File: src/rtl/swi_debouncer.sv
// Two-flop synchroniser plus per-bit debounce filter for the raw SWI switch bus.
// Produces a clean switch bus and registered one-cycle rise/fall/change strobes.
module swi_debouncer #(
   parameter int NBITS           = 8,
   parameter int DEBOUNCE_CYCLES = 4
) (
   input  logic             clk_2,
   input  logic             rst_n,
   input  logic [NBITS-1:0] swi_raw,
   output logic [NBITS-1:0] swi_db,
   output logic [NBITS-1:0] swi_rise,
   output logic [NBITS-1:0] swi_fall,
   output logic             swi_chg
);

   localparam int              CNT_W    = $clog2(DEBOUNCE_CYCLES + 1);
   localparam logic [CNT_W-1:0] CNT_LAST = CNT_W'(DEBOUNCE_CYCLES - 1);

   logic [NBITS-1:0] r_sync1;
   logic [NBITS-1:0] r_sync2;
   logic [NBITS-1:0] r_db;
   logic [NBITS-1:0] r_rise;
   logic [NBITS-1:0] r_fall;
   logic [CNT_W-1:0] r_cnt [NBITS];

   logic [NBITS-1:0] w_differ;
   logic [NBITS-1:0] w_expire;

   // A bit qualifies on the sample that completes DEBOUNCE_CYCLES disagreements.
   always_comb begin
      // NOTE: defaults come first so every path assigns and no latch is inferred.
      w_differ = r_sync2 ^ r_db;
      w_expire = '0;
      for (int i = 0; i < NBITS; i++) begin
         w_expire[i] = w_differ[i] && (r_cnt[i] == CNT_LAST);
      end
   end

   always_ff @(posedge clk_2) begin
      // NOTE: non-blocking assignments only, so every flop samples pre-edge values.
      if (!rst_n) begin
         r_sync1 <= '0;
         r_sync2 <= '0;
         r_db    <= '0;
         r_rise  <= '0;
         r_fall  <= '0;
         // NOTE: the counter array is reset too, so a partial count never survives reset.
         for (int i = 0; i < NBITS; i++) begin
            r_cnt[i] <= '0;
         end
      end else begin
         r_sync1 <= swi_raw;
         r_sync2 <= r_sync1;
         r_db    <= r_db ^ w_expire;
         r_rise  <= w_expire & r_sync2;
         r_fall  <= w_expire & ~r_sync2;
         for (int i = 0; i < NBITS; i++) begin
            if (!w_differ[i] || w_expire[i]) begin
               r_cnt[i] <= '0;
            end else begin
               r_cnt[i] <= r_cnt[i] + CNT_W'(1);
            end
         end
      end
   end

   assign swi_db   = r_db;
   assign swi_rise = r_rise;
   assign swi_fall = r_fall;
   assign swi_chg  = |(r_rise | r_fall);

endmodule
File: config.mk
export PLATFORM = ihp-sg13g2
export DESIGN_NAME = swi_debouncer
export DESIGN_NICKNAME = d
export VERILOG_FILES = /design/src/rtl/swi_debouncer.sv
export SDC_FILE = /design/constraint.sdc
export NUM_CORES = 1
export LEC_CHECK = 0
export BUFFER_PORTS_ARGS = -buffer_cell sg13g2_buf_1
export CAP_MARGIN = 15
export CORE_ASPECT_RATIO = 1.75
export CORE_MARGIN = 35
export CORE_UTILIZATION = 38
export DETAILED_ROUTE_END_ITERATION = 7
export PLACE_DENSITY = 0.58
export SLEW_MARGIN = 20
export SYNTH_ARGS = -nofsm -noshare
export SYNTH_HDL_FRONTEND = slang
export SYNTH_SLANG_ARGS = --single-unit
File: constraint.sdc
create_clock -name clk_2 -period 0.8 [get_ports clk_2]
set_input_delay 0.16 -clock clk_2 [delete_from_list [all_inputs] [get_ports clk_2]]
set_output_delay 0.16 -clock clk_2 [all_outputs]
set_load 0.05 [all_outputs]
# After elaboration in Yosys (flattened, before gate mapping)

Memories as Yosys holds them, arrays and structs flattened.
Cells that the tools add are included.

$add $sub $neg: 8
Muxes and demuxes: 65
Equal/unequal tests: 8
Bitwise gates (word level): 22
Reductions and logical operators: 25

Operators by type and width:

| cell                | number |
|---|---|
| $mux 1              | 49 |
| $mux 3              | 16 |
| $add 3x1->3 const B | 8 |
| $eq 3x2->1 const B  | 8 |
| $and 8x8->8         | 2 |
| $or 1x1->1          | 16 |
| $xor 8x8->8         | 2 |
| $logic_and 1x1->1   | 8 |
| $logic_not 1->1     | 8 |
| $logic_or 1x1->1    | 8 |
| $not 8->8           | 1 |
| $or 8x8->8          | 1 |
| $reduce_or 8->1     | 1 |

Bits of input ports: 10
Memories kept: 1
Output and inout port bits: 25
Word-level logic and storage cells: 134
Bits in writable memories: 24
Register bits after elaboration: 40

Memory list:

| memory | words | bits a word | read ports | clocked after Yosys merged registers in | wr ports | line | text |
|---|---|---|---|---|---|---|---|
| r_cnt  | 8     | 3           | 8          | 0                                       | 8        | 24   | `logic [CNT_W-1:0] r_cnt [NBITS];` |

# Longest topological paths before layout

Gate-level depths: netlist (run 1).

Depth in word-level cells: 8
Depth in mapped cells: 4

# Worst setup path before layout (run 1)

No wires, ideal clock.

Kind: register to output
Start: register r_fall[5] (netlist: swi_fall[5])
End: output swi_chg
Arrival: 959 ps
Path slack: -319 ps
Stages on the path, launching flop included: 3
Buffers on the path: 0
Cell sequence: dfrbpq_1 -> nor4_1 -> nand4_1

Cells in the longest elaborated chain, start to end: 2

Ends and longest elaborated chain:

| what                   | line | text |
|---|---|---|
| from (decl)            | 23   | `logic [NBITS-1:0] r_fall;` |
| from (signal assigned) | 56   | `r_fall <= w_expire & ~r_sync2;` |
| $or 8x8->8             | 70   | `assign swi_chg = \|(r_rise \| r_fall);` |
| $reduce_or 8->1        | 70   |  |
| to (decl)              | 13   | `output logic swi_chg` |

No other way between the ends.

# Worst setup path in the final report (run 1)

Ends and elaborated chain as after synthesis.

==> results.sh, run 1 <==
export IMPL_metal3WireLength_um=3147
export IMPL_ant_nets=0
export IMPL_core_um2=12600
export IMPL_pre_cts_ws_ns=-0.04917
export IMPL_drive_gt1_share_pct=26.15
export IMPL_vias=1749
export IMPL_max_freq_mhz=897.2
export IMPL_worstSetupPathType="flop to primary output"
export IMPL_hold_path_startpoint="swi_raw[4]"
export IMPL_synthCells=215
export IMPL_antenna_found_initial=0
export IMPL_final_cell_mix="tiehi (64), and2_1 (40), dfrbpq_1 (40), buf_1 (39), buf_8 (26)"
export IMPL_finalHoldWorstSlack_ns=0.01855
export IMPL_cts_buffer_depth=2
export IMPL_p_leak_nw=397.9
export IMPL_diodes=0
export IMPL_fp_row_count=39
export IMPL_ys_types=15
export IMPL_cts_htree_levels=4
export IMPL_die_area_um2=34340
export IMPL_gp_congestion=0.5090
export IMPL_critPathLaunchType="flop"
export IMPL_drcViolationCount=0
export IMPL_cp_required_ns=0.64
export IMPL_fin_nets=369
export IMPL_io_pins=35
export IMPL_synth_cell_area_um2=4904
export IMPL_numClockSinks=64
export IMPL_die_height_um=220.3
export IMPL_min_to="r_sync1[4]$_SDFF_PN0_"
export IMPL_ys_warnings_count=1
export IMPL_finalSetupViolCount=6
export IMPL_avgSynthCellArea_um2=22.81
export IMPL_grt_overflow_total=0
export IMPL_yosysSeqAreaShare_pct=63.93
export IMPL_arrival_ns=0.95
export IMPL_routed_via_density=4.714
export IMPL_track_usage_pct=3.369
export IMPL_fin_crit_sh_pct=139.3
export IMPL_hold_path_class="input port to flop"
export IMPL_final_common_cell="tiehi"
export IMPL_end_kind="primary output"
export IMPL_dp_hpwl_um=5853
export IMPL_numCtsBuffers=17
export IMPL_path_max_fanout=2
export IMPL_cts_tree="built"
export IMPL_wl_um=7814
export IMPL_rsz0062_at_grt="true"
export IMPL_dr_first_iter_drc_count=89
export IMPL_syn_to_final_growth_pct=48.24
export IMPL_drv_fanout=1
export IMPL_fin_util_pct=57.72
export IMPL_power_mw=8.922
export IMPL_hold_depth=2
export IMPL_r2r_cells=3
export IMPL_port_buffer_count=34
export IMPL_cts_clk_slew_worst_paths_ns=0.03
export IMPL_skew_ns=0.01227
export IMPL_worst_slew_pin_slew_ns=0.2230
export IMPL_r2r_end="r_cnt[0][2]$_SDFF_PN0_"
export IMPL_drv_slew=0
export IMPL_wl_per_cell_um=21.06
export IMPL_first_pass_iters=4
export IMPL_r2r_start="swi_db[0]$_SDFFE_PN0P_"
export IMPL_ir_drop_v=0.02062
export IMPL_die_w_um=155.9
export IMPL_wl_metal4_um=119
export IMPL_final_min_clock_period_ns=1.115
export IMPL_grt_max_degree=17
export IMPL_synth_seq_cells=64
export IMPL_start_util_pct=38.94
export IMPL_violations="max-fanout violations, negative setup slack"
export IMPL_setup_ws_ns=-0.3146
export IMPL_cts_root_buf="buf_8"
export IMPL_grt_pass1_wl_um=12190
export IMPL_nFillCells=650
export IMPL_cap_viol_max_count=0
export IMPL_finalHoldViolations=0
export IMPL_power_density_nw_per_um2=1227
export IMPL_drt_metal2_wl_um=4547
export IMPL_relSlewSlack_pct=91.11
export IMPL_clk_latency_ns=0.30
export IMPL_reg2reg_slack_ns=0.07
export IMPL_grt_pass1_vias=1823
export IMPL_outcome="complete, but fails checks"
export IMPL_taps=0
## registers in the layout, indices dropped and copies added (netlist names)
register and count:
r_cnt 24, r_sync1 8, r_sync2 8, swi_db 8, swi_fall 8, swi_rise 8
## cells by family (layout without fill, tap and decap cells)
logic type / after synthesis / in the layout / share of synthesized area [%]
flip-flops: 64 / 64 / 63.93
AND/OR/NAND/NOR: 93 / 93 / 20.64
XOR/XNOR: 16 / 16 / 4.735
multiplexers: 8 / 8 / 2.960
buffers and inverters: 33 / 126 / 7.584
other: 1 / 64 / 0.1480
## cells in the mapped netlist
cell	n	area (um2)
dfrbpq_1	64	3135
and2_1	40	362.9
inv_1	24	130.6
nor4_1	20	217.7
nor3_1	16	145.2
xnor2_1	16	232.2
mux2_1	8	145.2
nand3b_1	8	101.6
nor4_2	8	174.2
buf_8	5	117.9
buf_16	2	90.72
buf_4	1	14.52
inv_8	1	18.14
nand4_1	1	10.89
tiehi	1	7.258
## per-layer routing
layer	GRT usage, %	vias up	share of wire [%]
Metal1	-	1014	-
Metal2	9.044	720	58
Metal3	4.868	15	40
Metal4	0	0	1.5
Metal5	0	-	0
## per-stage QoR
step                       TNS, ns  instance area, um2  std cells
final                      -0.4997                7270        371
after global routing        -1.072                7270        371
after CTS                  -0.7189                7122        366
after detailed placement  -0.06313                5721        327
after global placement    -0.04505                5721        327
after floorplan            -0.2388                5423        278
## repair_timing
| action | in CTS | in global routing |
|---|---|---|
| setup buffers | 5 | 9 |
| endpoints found under the setup margin | 25 | 24 |
| pin swaps | 1 | 2 |
| hold buffers | 3 | 0 |
| hold endpoints to repair | 3 | 0 |
| resized for setup | 83 | 17 |
## worst max-delay path: stages (launching register included)
cell,delay (ns)
dfrbpq_2,0.18
nor4_1,0.18
nand4_1,0.17
buf_8,0.14
## cell type report
type,instances,area [um2],share of cell area (%)
timing repair buffer,70,1183,16.27
clock buffer,31,851.0,11.70
sequential,64,3179,43.72
inverter,25,148.8,2.046
multi-input combinational,117,1444,19.87
tie,64,464.5,6.389
## worst max-delay path by stage
| stage | from | end | cells after the start |
|---|---|---|---|
| floorplan | swi_rise[4]$_SDFF_PN0_ | swi_chg | 2 |
| global placement | swi_fall[5]$_SDFF_PN0_ | swi_chg | 3 |
| detailed placement | swi_fall[4]$_SDFF_PN0_ | swi_chg | 3 |
| CTS | swi_fall[4]$_SDFF_PN0_ | swi_chg | 3 |
| global route | swi_rise[0]$_SDFF_PN0_ | swi_chg | 3 |
| finish | swi_fall[5]$_SDFF_PN0_ | swi_chg | 3 |
## power by group
group	internal, mW	switching [mW]
combinational	0.0735	0.0986
sequential	4.39	0.0204
clock	3.18	1.16
total	7.65	1.28
Note: power is estimated with default switching activity, not from simulation.
==> run 2, diff against run 1 <==
--- a/config.mk
+++ b/config.mk
@@ -16,3 +16,4 @@
 export SYNTH_ARGS = -nofsm -noshare
 export SYNTH_HDL_FRONTEND = slang
 export SYNTH_SLANG_ARGS = --single-unit
+export TNS_END_PERCENT = 20
==> run 2 against run 1 <==
The run still ends with max-fanout violations, negative setup slack unresolved. Hold slack worse by 0.00068 ns. Sequential share of layout area grew 0.64 points. Die area unchanged. Wire length down 0.99%. Sequential cell count did not move. Maximum frequency is 1.3% lower.
==> results.sh, run 2 (same netlist as run 1, synthesis figures left out) <==
export IMPL_io_pins=35
export IMPL_start_util_pct=38.94
export IMPL_final_min_clock_period_ns=1.129
export IMPL_fin_crit_sh_pct=141.1
export IMPL_cpPeakStageDelay_ns=0.18
export IMPL_setup_ws_ns=-0.3290
export IMPL_critPathLaunchType="flop"
export IMPL_skew_ns=0.008472
export IMPL_r2r_start="swi_db[0]$_SDFFE_PN0P_"
export IMPL_end_kind="primary output"
export IMPL_outcome="complete, but fails checks"
export IMPL_fin_nets=365
export IMPL_ant_nets=0
export IMPL_die_area_um2=34340
export IMPL_core_um2=12600
export IMPL_syn_to_final_growth_pct=46.10
export IMPL_power_density_nw_per_um2=1246
export IMPL_path_cells="nor4_2 > nand4_1 > buf_8"
export IMPL_worstSetupPathType="flop to primary output"
export IMPL_hold_path_class="input port to flop"
export IMPL_regArea_um2=3179
export IMPL_clk_latency_ns=0.30
export IMPL_cts_htree_levels=4
export IMPL_wl_per_cell_um=21.08
export IMPL_max_freq_mhz=885.7
export IMPL_reg2reg_slack_ns=0.07
export IMPL_dr_first_iter_drc_count=52
export IMPL_largest_reg_flops=24
export IMPL_r2r_cells=3
export IMPL_p_leak_nw=402.4
export IMPL_hold_depth=2
export IMPL_routed_via_density=4.728
export IMPL_first_pass_iters=4
export IMPL_wl_um=7737
export IMPL_cp_slowest_cell="dfrbpq_2"
export IMPL_dp_hpwl_um=5853
export IMPL_taps=0
export IMPL_diodes=0
export IMPL_r2r_end="r_cnt[0][2]$_SDFF_PN0_"
export IMPL_antenna_found_initial=0
export IMPL_fin_cells=367
export IMPL_cp_required_ns=0.64
export IMPL_worst_slew_pin_slew_ns=0.2232
export IMPL_drv_slew=0
export IMPL_cts_root_buf="buf_8"
export IMPL_violations="max-fanout violations, negative setup slack"
export IMPL_final_common_cell="tiehi"
export IMPL_cts_buffer_depth=2
export IMPL_grt_pass1_vias=1797
export IMPL_track_usage_pct=3.329
export IMPL_final_cell_mix="tiehi (64), and2_1 (40), dfrbpq_1 (40), buf_1 (37), buf_8 (26)"
export IMPL_numCtsBuffers=17
export IMPL_die_w_um=155.9
export IMPL_nFillCells=651
export IMPL_vias=1735
export IMPL_ir_drop_v=0.02055
export IMPL_relSlewSlack_pct=91.10
export IMPL_finalSetupViolCount=6
export IMPL_min_to="r_sync1[4]$_SDFF_PN0_"
export IMPL_cts_clk_slew_worst_paths_ns=0.03
export IMPL_grt_max_degree=17
export IMPL_cap_viol_max_count=0
export IMPL_gp_congestion=0.5090
export IMPL_grt_pass1_wl_um=12030
export IMPL_path_max_fanout=2
export IMPL_arrival_ns=0.97
export IMPL_multiInputGateArea_um2=1444
export IMPL_drive_gt1_share_pct=25.89
export IMPL_fp_row_count=39
export IMPL_power_mw=8.928
export IMPL_drcViolationCount=0
export IMPL_dp_cells=327
export IMPL_grt_overflow_total=0
export IMPL_drv_fanout=1
export IMPL_rsz0062_at_grt="true"
export IMPL_hold_path_startpoint="swi_raw[4]"
export IMPL_die_height_um=220.3
export IMPL_cts_tree="built"
export IMPL_numClockSinks=64
export IMPL_finalHoldViolations=0
export IMPL_regMostFlops="r_cnt"
export IMPL_port_buffer_count=34
[run 2: cell count changes in the layout (fill, tap and decap cells not counted)]
cell    previous run  this run
buf_16            21        19
buf_1             39        37
[run 2: per-stage QoR]
stage | hold WS [ns] | setup slack (ns) | setup TNS [ns] | instance area, um2 | util [%]
final | 0.01786 | -0.3290 | -0.3961 | 7165 | 56.89
after global routing | 0.002122 | -0.4132 | -0.9108 | 7165 | 56.89
after CTS | 0.005381 | -0.3639 | -1.947 | 6866 | 54.51
after detailed placement | 0.2504 | -0.04917 | -0.06313 | 5721 | 45.42
after global placement | 0.2508 | -0.04505 | -0.04505 | 5721 | 45.42
after floorplan | 0.2489 | -0.2388 | -0.2388 | 5423 | -
[run 2: worst max path at each step]
stage | cells after the start | end | startpoint
after floorplan | 2 | swi_chg | swi_rise[4]$_SDFF_PN0_
after global placement | 3 | swi_chg | swi_fall[5]$_SDFF_PN0_
after detailed placement | 3 | swi_chg | swi_fall[4]$_SDFF_PN0_
after CTS | 3 | swi_chg | swi_fall[4]$_SDFF_PN0_
after global routing | 3 | swi_chg | swi_fall[4]$_SDFF_PN0_
final | 3 | swi_chg | swi_fall[4]$_SDFF_PN0_
[run 2: what timing repair did]
item / CTS / global route
cloned: 0 / 0
pin swaps: 1 / 2
endpoints found under the setup margin: 25 / 26
hold buffers: 3 / 0
endpoints found under the hold margin: 3 / 0
setup buffers: 2 / 4
gates resized for setup: 40 / 47
[run 2: final cells by class]
type | instances | share of cell area (%)
Sequential cell | 64 | 44.37
Multi-Input combinational cell | 117 | 20.16
Timing Repair Buffer | 66 | 15.04
Clock buffer | 31 | 11.88
Tie cell | 64 | 6.483
Inverter | 25 | 2.076
[run 2: power breakdown]
part,switching [mW],internal (mW),total [mW]
Sequential,0.0204,4.39,4.41
Combinational,0.0983,0.0735,0.172
Clock,1.16,3.18,4.35
[run 2: critical path: cells and delay by family, from the launching register on]
kind                   cells  cell delay, ns
AND/OR/NAND/NOR            2            0.36
flip-flops                 1            0.18
buffers and inverters      1            0.14
[run 2: routing by layer]
metal   global-route usage [%]  part of all wire (%)  wire, um
Metal2                   8.953                    58      4509
Metal3                   4.796                    40      3125
Metal4                       0                   1.3       102
Metal5                       0                     0         0
==> run 3, diff against run 2 <==
--- a/config.mk
+++ b/config.mk
@@ -11,6 +11,7 @@
 export CORE_MARGIN = 35
 export CORE_UTILIZATION = 38
 export DETAILED_ROUTE_END_ITERATION = 7
+export GPL_TIMING_DRIVEN = 0
 export PLACE_DENSITY = 0.58
 export SLEW_MARGIN = 20
 export SYNTH_ARGS = -nofsm -noshare
==> constraint.sdc (replaced) <==
create_clock -name clk_2 -period 1.1 [get_ports clk_2]
set_input_delay 0.22 -clock clk_2 [delete_from_list [all_inputs] [get_ports clk_2]]
set_output_delay 0.22 -clock clk_2 [all_outputs]
set_load 0.05 [all_outputs]
==> run 3 against run 2 <==
The run still ends with max-fanout violations, negative setup slack unresolved. Sequential share of layout area rose by 3.7 points. Register-to-register slack improved by 0.27 ns. Cell count fell by 4.4%. Total power fell by 27%. Critical path type unchanged. Critical endpoint unchanged. Largest cell class unchanged. Largest power group unchanged.
==> results.sh, run 3 (same netlist as run 1, synthesis figures left out) <==
export IMPL_cts_htree_levels=4
export IMPL_final_min_clock_period_ns=1.147
export IMPL_skew_ns=0.006121
export IMPL_hold_path_class="input port to flop"
export IMPL_intPower_mw=5.575
export IMPL_r2r_start="r_cnt[1][6]$_SDFF_PN0_"
export IMPL_largest_reg_flops=24
export IMPL_ir_drop_v=0.007830
export IMPL_syn_to_final_growth_pct=34.30
export IMPL_finalSetupViolCount=1
export IMPL_nFillCells=730
export IMPL_critPathLaunchType="flop"
export IMPL_grt_pass1_vias=1829
export IMPL_die_w_um=155.9
export IMPL_fp_row_count=39
export IMPL_r2r_cells=2
export IMPL_finalHoldWorstSlack_ns=0.07200
export IMPL_relSlewSlack_pct=87.65
export IMPL_track_usage_pct=3.590
export IMPL_cp_required_ns=0.88
export IMPL_power_density_nw_per_um2=989.8
export IMPL_cp_slowest_cell="dfrbpq_2"
export IMPL_die_area_um2=34340
export IMPL_io_pins=35
export IMPL_cpPeakStageDelay_ns=0.18
export IMPL_numClockSinks=64
export IMPL_fin_crit_sh_pct=104.3
export IMPL_worstSetupPathType="flop to primary output"
export IMPL_drv_slew=0
export IMPL_clockPowerShare_pct=48.7
export IMPL_arrival_ns=0.93
export IMPL_fin_util_pct=52.29
export IMPL_antenna_found_initial=0
export IMPL_seq_power_share_pct=49.2
export IMPL_path_cells="nor4_1 > nand4_1 > buf_4"
export IMPL_vias=1697
export IMPL_wl_um=8174
export IMPL_grt_pass1_wl_um=12670
export IMPL_cts_buffer_depth=2
export IMPL_max_freq_mhz=871.6
export IMPL_regArea_um2=3164
export IMPL_cts_hold_buf=0
export IMPL_routed_via_density=4.835
export IMPL_worst_slew_pin_slew_ns=0.3098
export IMPL_r2r_end="swi_rise[6]$_SDFF_PN0_"
export IMPL_end_kind="primary output"
export IMPL_hold_depth=2
export IMPL_switchingPower_uw=943.6
export IMPL_grt_max_degree=17
export IMPL_cts_root_buf="buf_8"
export IMPL_numCtsBuffers=17
export IMPL_final_common_cell="tiehi"
export IMPL_diodes=0
export IMPL_switching_share_pct=14.48
export IMPL_first_pass_iters=4
export IMPL_start_util_pct=38.94
export IMPL_hold_path_startpoint="swi_raw[4]"
export IMPL_clk_latency_ns=0.29
export IMPL_grt_overflow_total=0
export IMPL_wl_per_cell_um=23.29
export IMPL_drv_fanout=1
export IMPL_finalHoldViolations=0
export IMPL_gp_congestion=0.5089
export IMPL_ant_nets=0
export IMPL_taps=0
export IMPL_cap_viol_max_count=0
export IMPL_cts_tree="built"
export IMPL_dp_hpwl_um=6440
export IMPL_multiInputGateArea_um2=1422
export IMPL_reg2reg_slack_ns=0.34
export IMPL_dr_first_iter_drc_count=77
export IMPL_p_leak_nw=411.4
export IMPL_drive_gt1_share_pct=15.38
export IMPL_outcome="complete, but fails checks"
export IMPL_die_height_um=220.3
export IMPL_port_buffer_count=33
export IMPL_rsz0062_at_grt="true"
export IMPL_final_cell_mix="tiehi (64), buf_1 (55), dfrbpq_1 (48), and2_1 (40), inv_1 (24)"
export IMPL_path_max_fanout=2
export IMPL_regMostFlops="r_cnt"
export IMPL_setup_ws_ns=-0.04730
export IMPL_violations="max-fanout violations, negative setup slack"
export IMPL_pre_cts_ws_ns=-0.02321
export IMPL_drcViolationCount=0
export IMPL_cts_clk_slew_worst_paths_ns=0.03
export IMPL_min_to="r_sync1[4]$_SDFF_PN0_"
export IMPL_core_um2=12600
export IMPL_pwr_share_comb_pct=2.1
export IMPL_fin_nets=348
export IMPL_power_mw=6.519
## run 3: timing repair
| action | CTS | global route |
|---|---|---|
| endpoints found under the setup margin | 1 | 1 |
| setup buffers | 1 | 0 |
| pin swaps | 2 | 2 |
| cloned | 0 | 0 |
| resized for setup | 2 | 0 |
| hold endpoints to repair | 0 | 0 |
## run 3: final cells by class
class,instances,share of cell area [%]
Sequential cell,64,48.04
Timing Repair Buffer,41,4.628
Inverter,25,2.259
Multi-Input combinational cell,117,21.60
Clock buffer,32,13.03
Tie cell,64,7.052
Buffer,8,3.388
## run 3: worst max-delay path: cells and delay by family (launching register included)
family	cells	cell delay, ns
flip-flops	1	0.18
buffers and inverters	1	0.14
AND/OR/NAND/NOR	2	0.32
## run 3: through the flow
step	TNS (ns)	instances	area, um2
after floorplan	0	278	5423
after global placement	0	311	5663
after detailed placement	-0.1661	318	5714
after CTS	-0.1068	351	6586
after global routing	-0.1370	351	6586
final	-0.04730	351	6586
## run 3: power groups by stage
stage / clock (mW) / combinational, mW / sequential (mW)
2_1_floorplan: 0 / 0.103 / 3.23
3_3_place_gp: 0 / 0.129 / 3.23
3_5_place_dp: 0 / 0.138 / 3.23
4_1_cts: 3.22 / 0.139 / 3.21
5_1_grt: 3.33 / 0.157 / 3.21
6_report: 3.17 / 0.138 / 3.21
## run 3: metal layers
layer | part of all wire (%) | GRT usage (%) | up-vias | wire length (um)
Metal5 | 0 | 0 | - | 0
Metal4 | 0.60 | 0 | 0 | 49
Metal3 | 41 | 5.289 | 14 | 3320
Metal2 | 59 | 9.510 | 710 | 4803
Metal1 | - | - | 973 | -
## run 3: worst max-delay path by stage
stage                            end              startpoint  cells past startpoint
6_report                     swi_chg  swi_fall[5]$_SDFF_PN0_                      3
5_1_grt                      swi_chg  swi_fall[4]$_SDFF_PN0_                      3
4_1_cts                      swi_chg  swi_rise[1]$_SDFF_PN0_                      3
3_5_place_dp   r_sync1[5]$_SDFF_PN0_                   rst_n                      6
3_3_place_gp                 swi_chg  swi_fall[4]$_SDFF_PN0_                      3
2_1_floorplan                swi_chg  swi_rise[4]$_SDFF_PN0_                      2
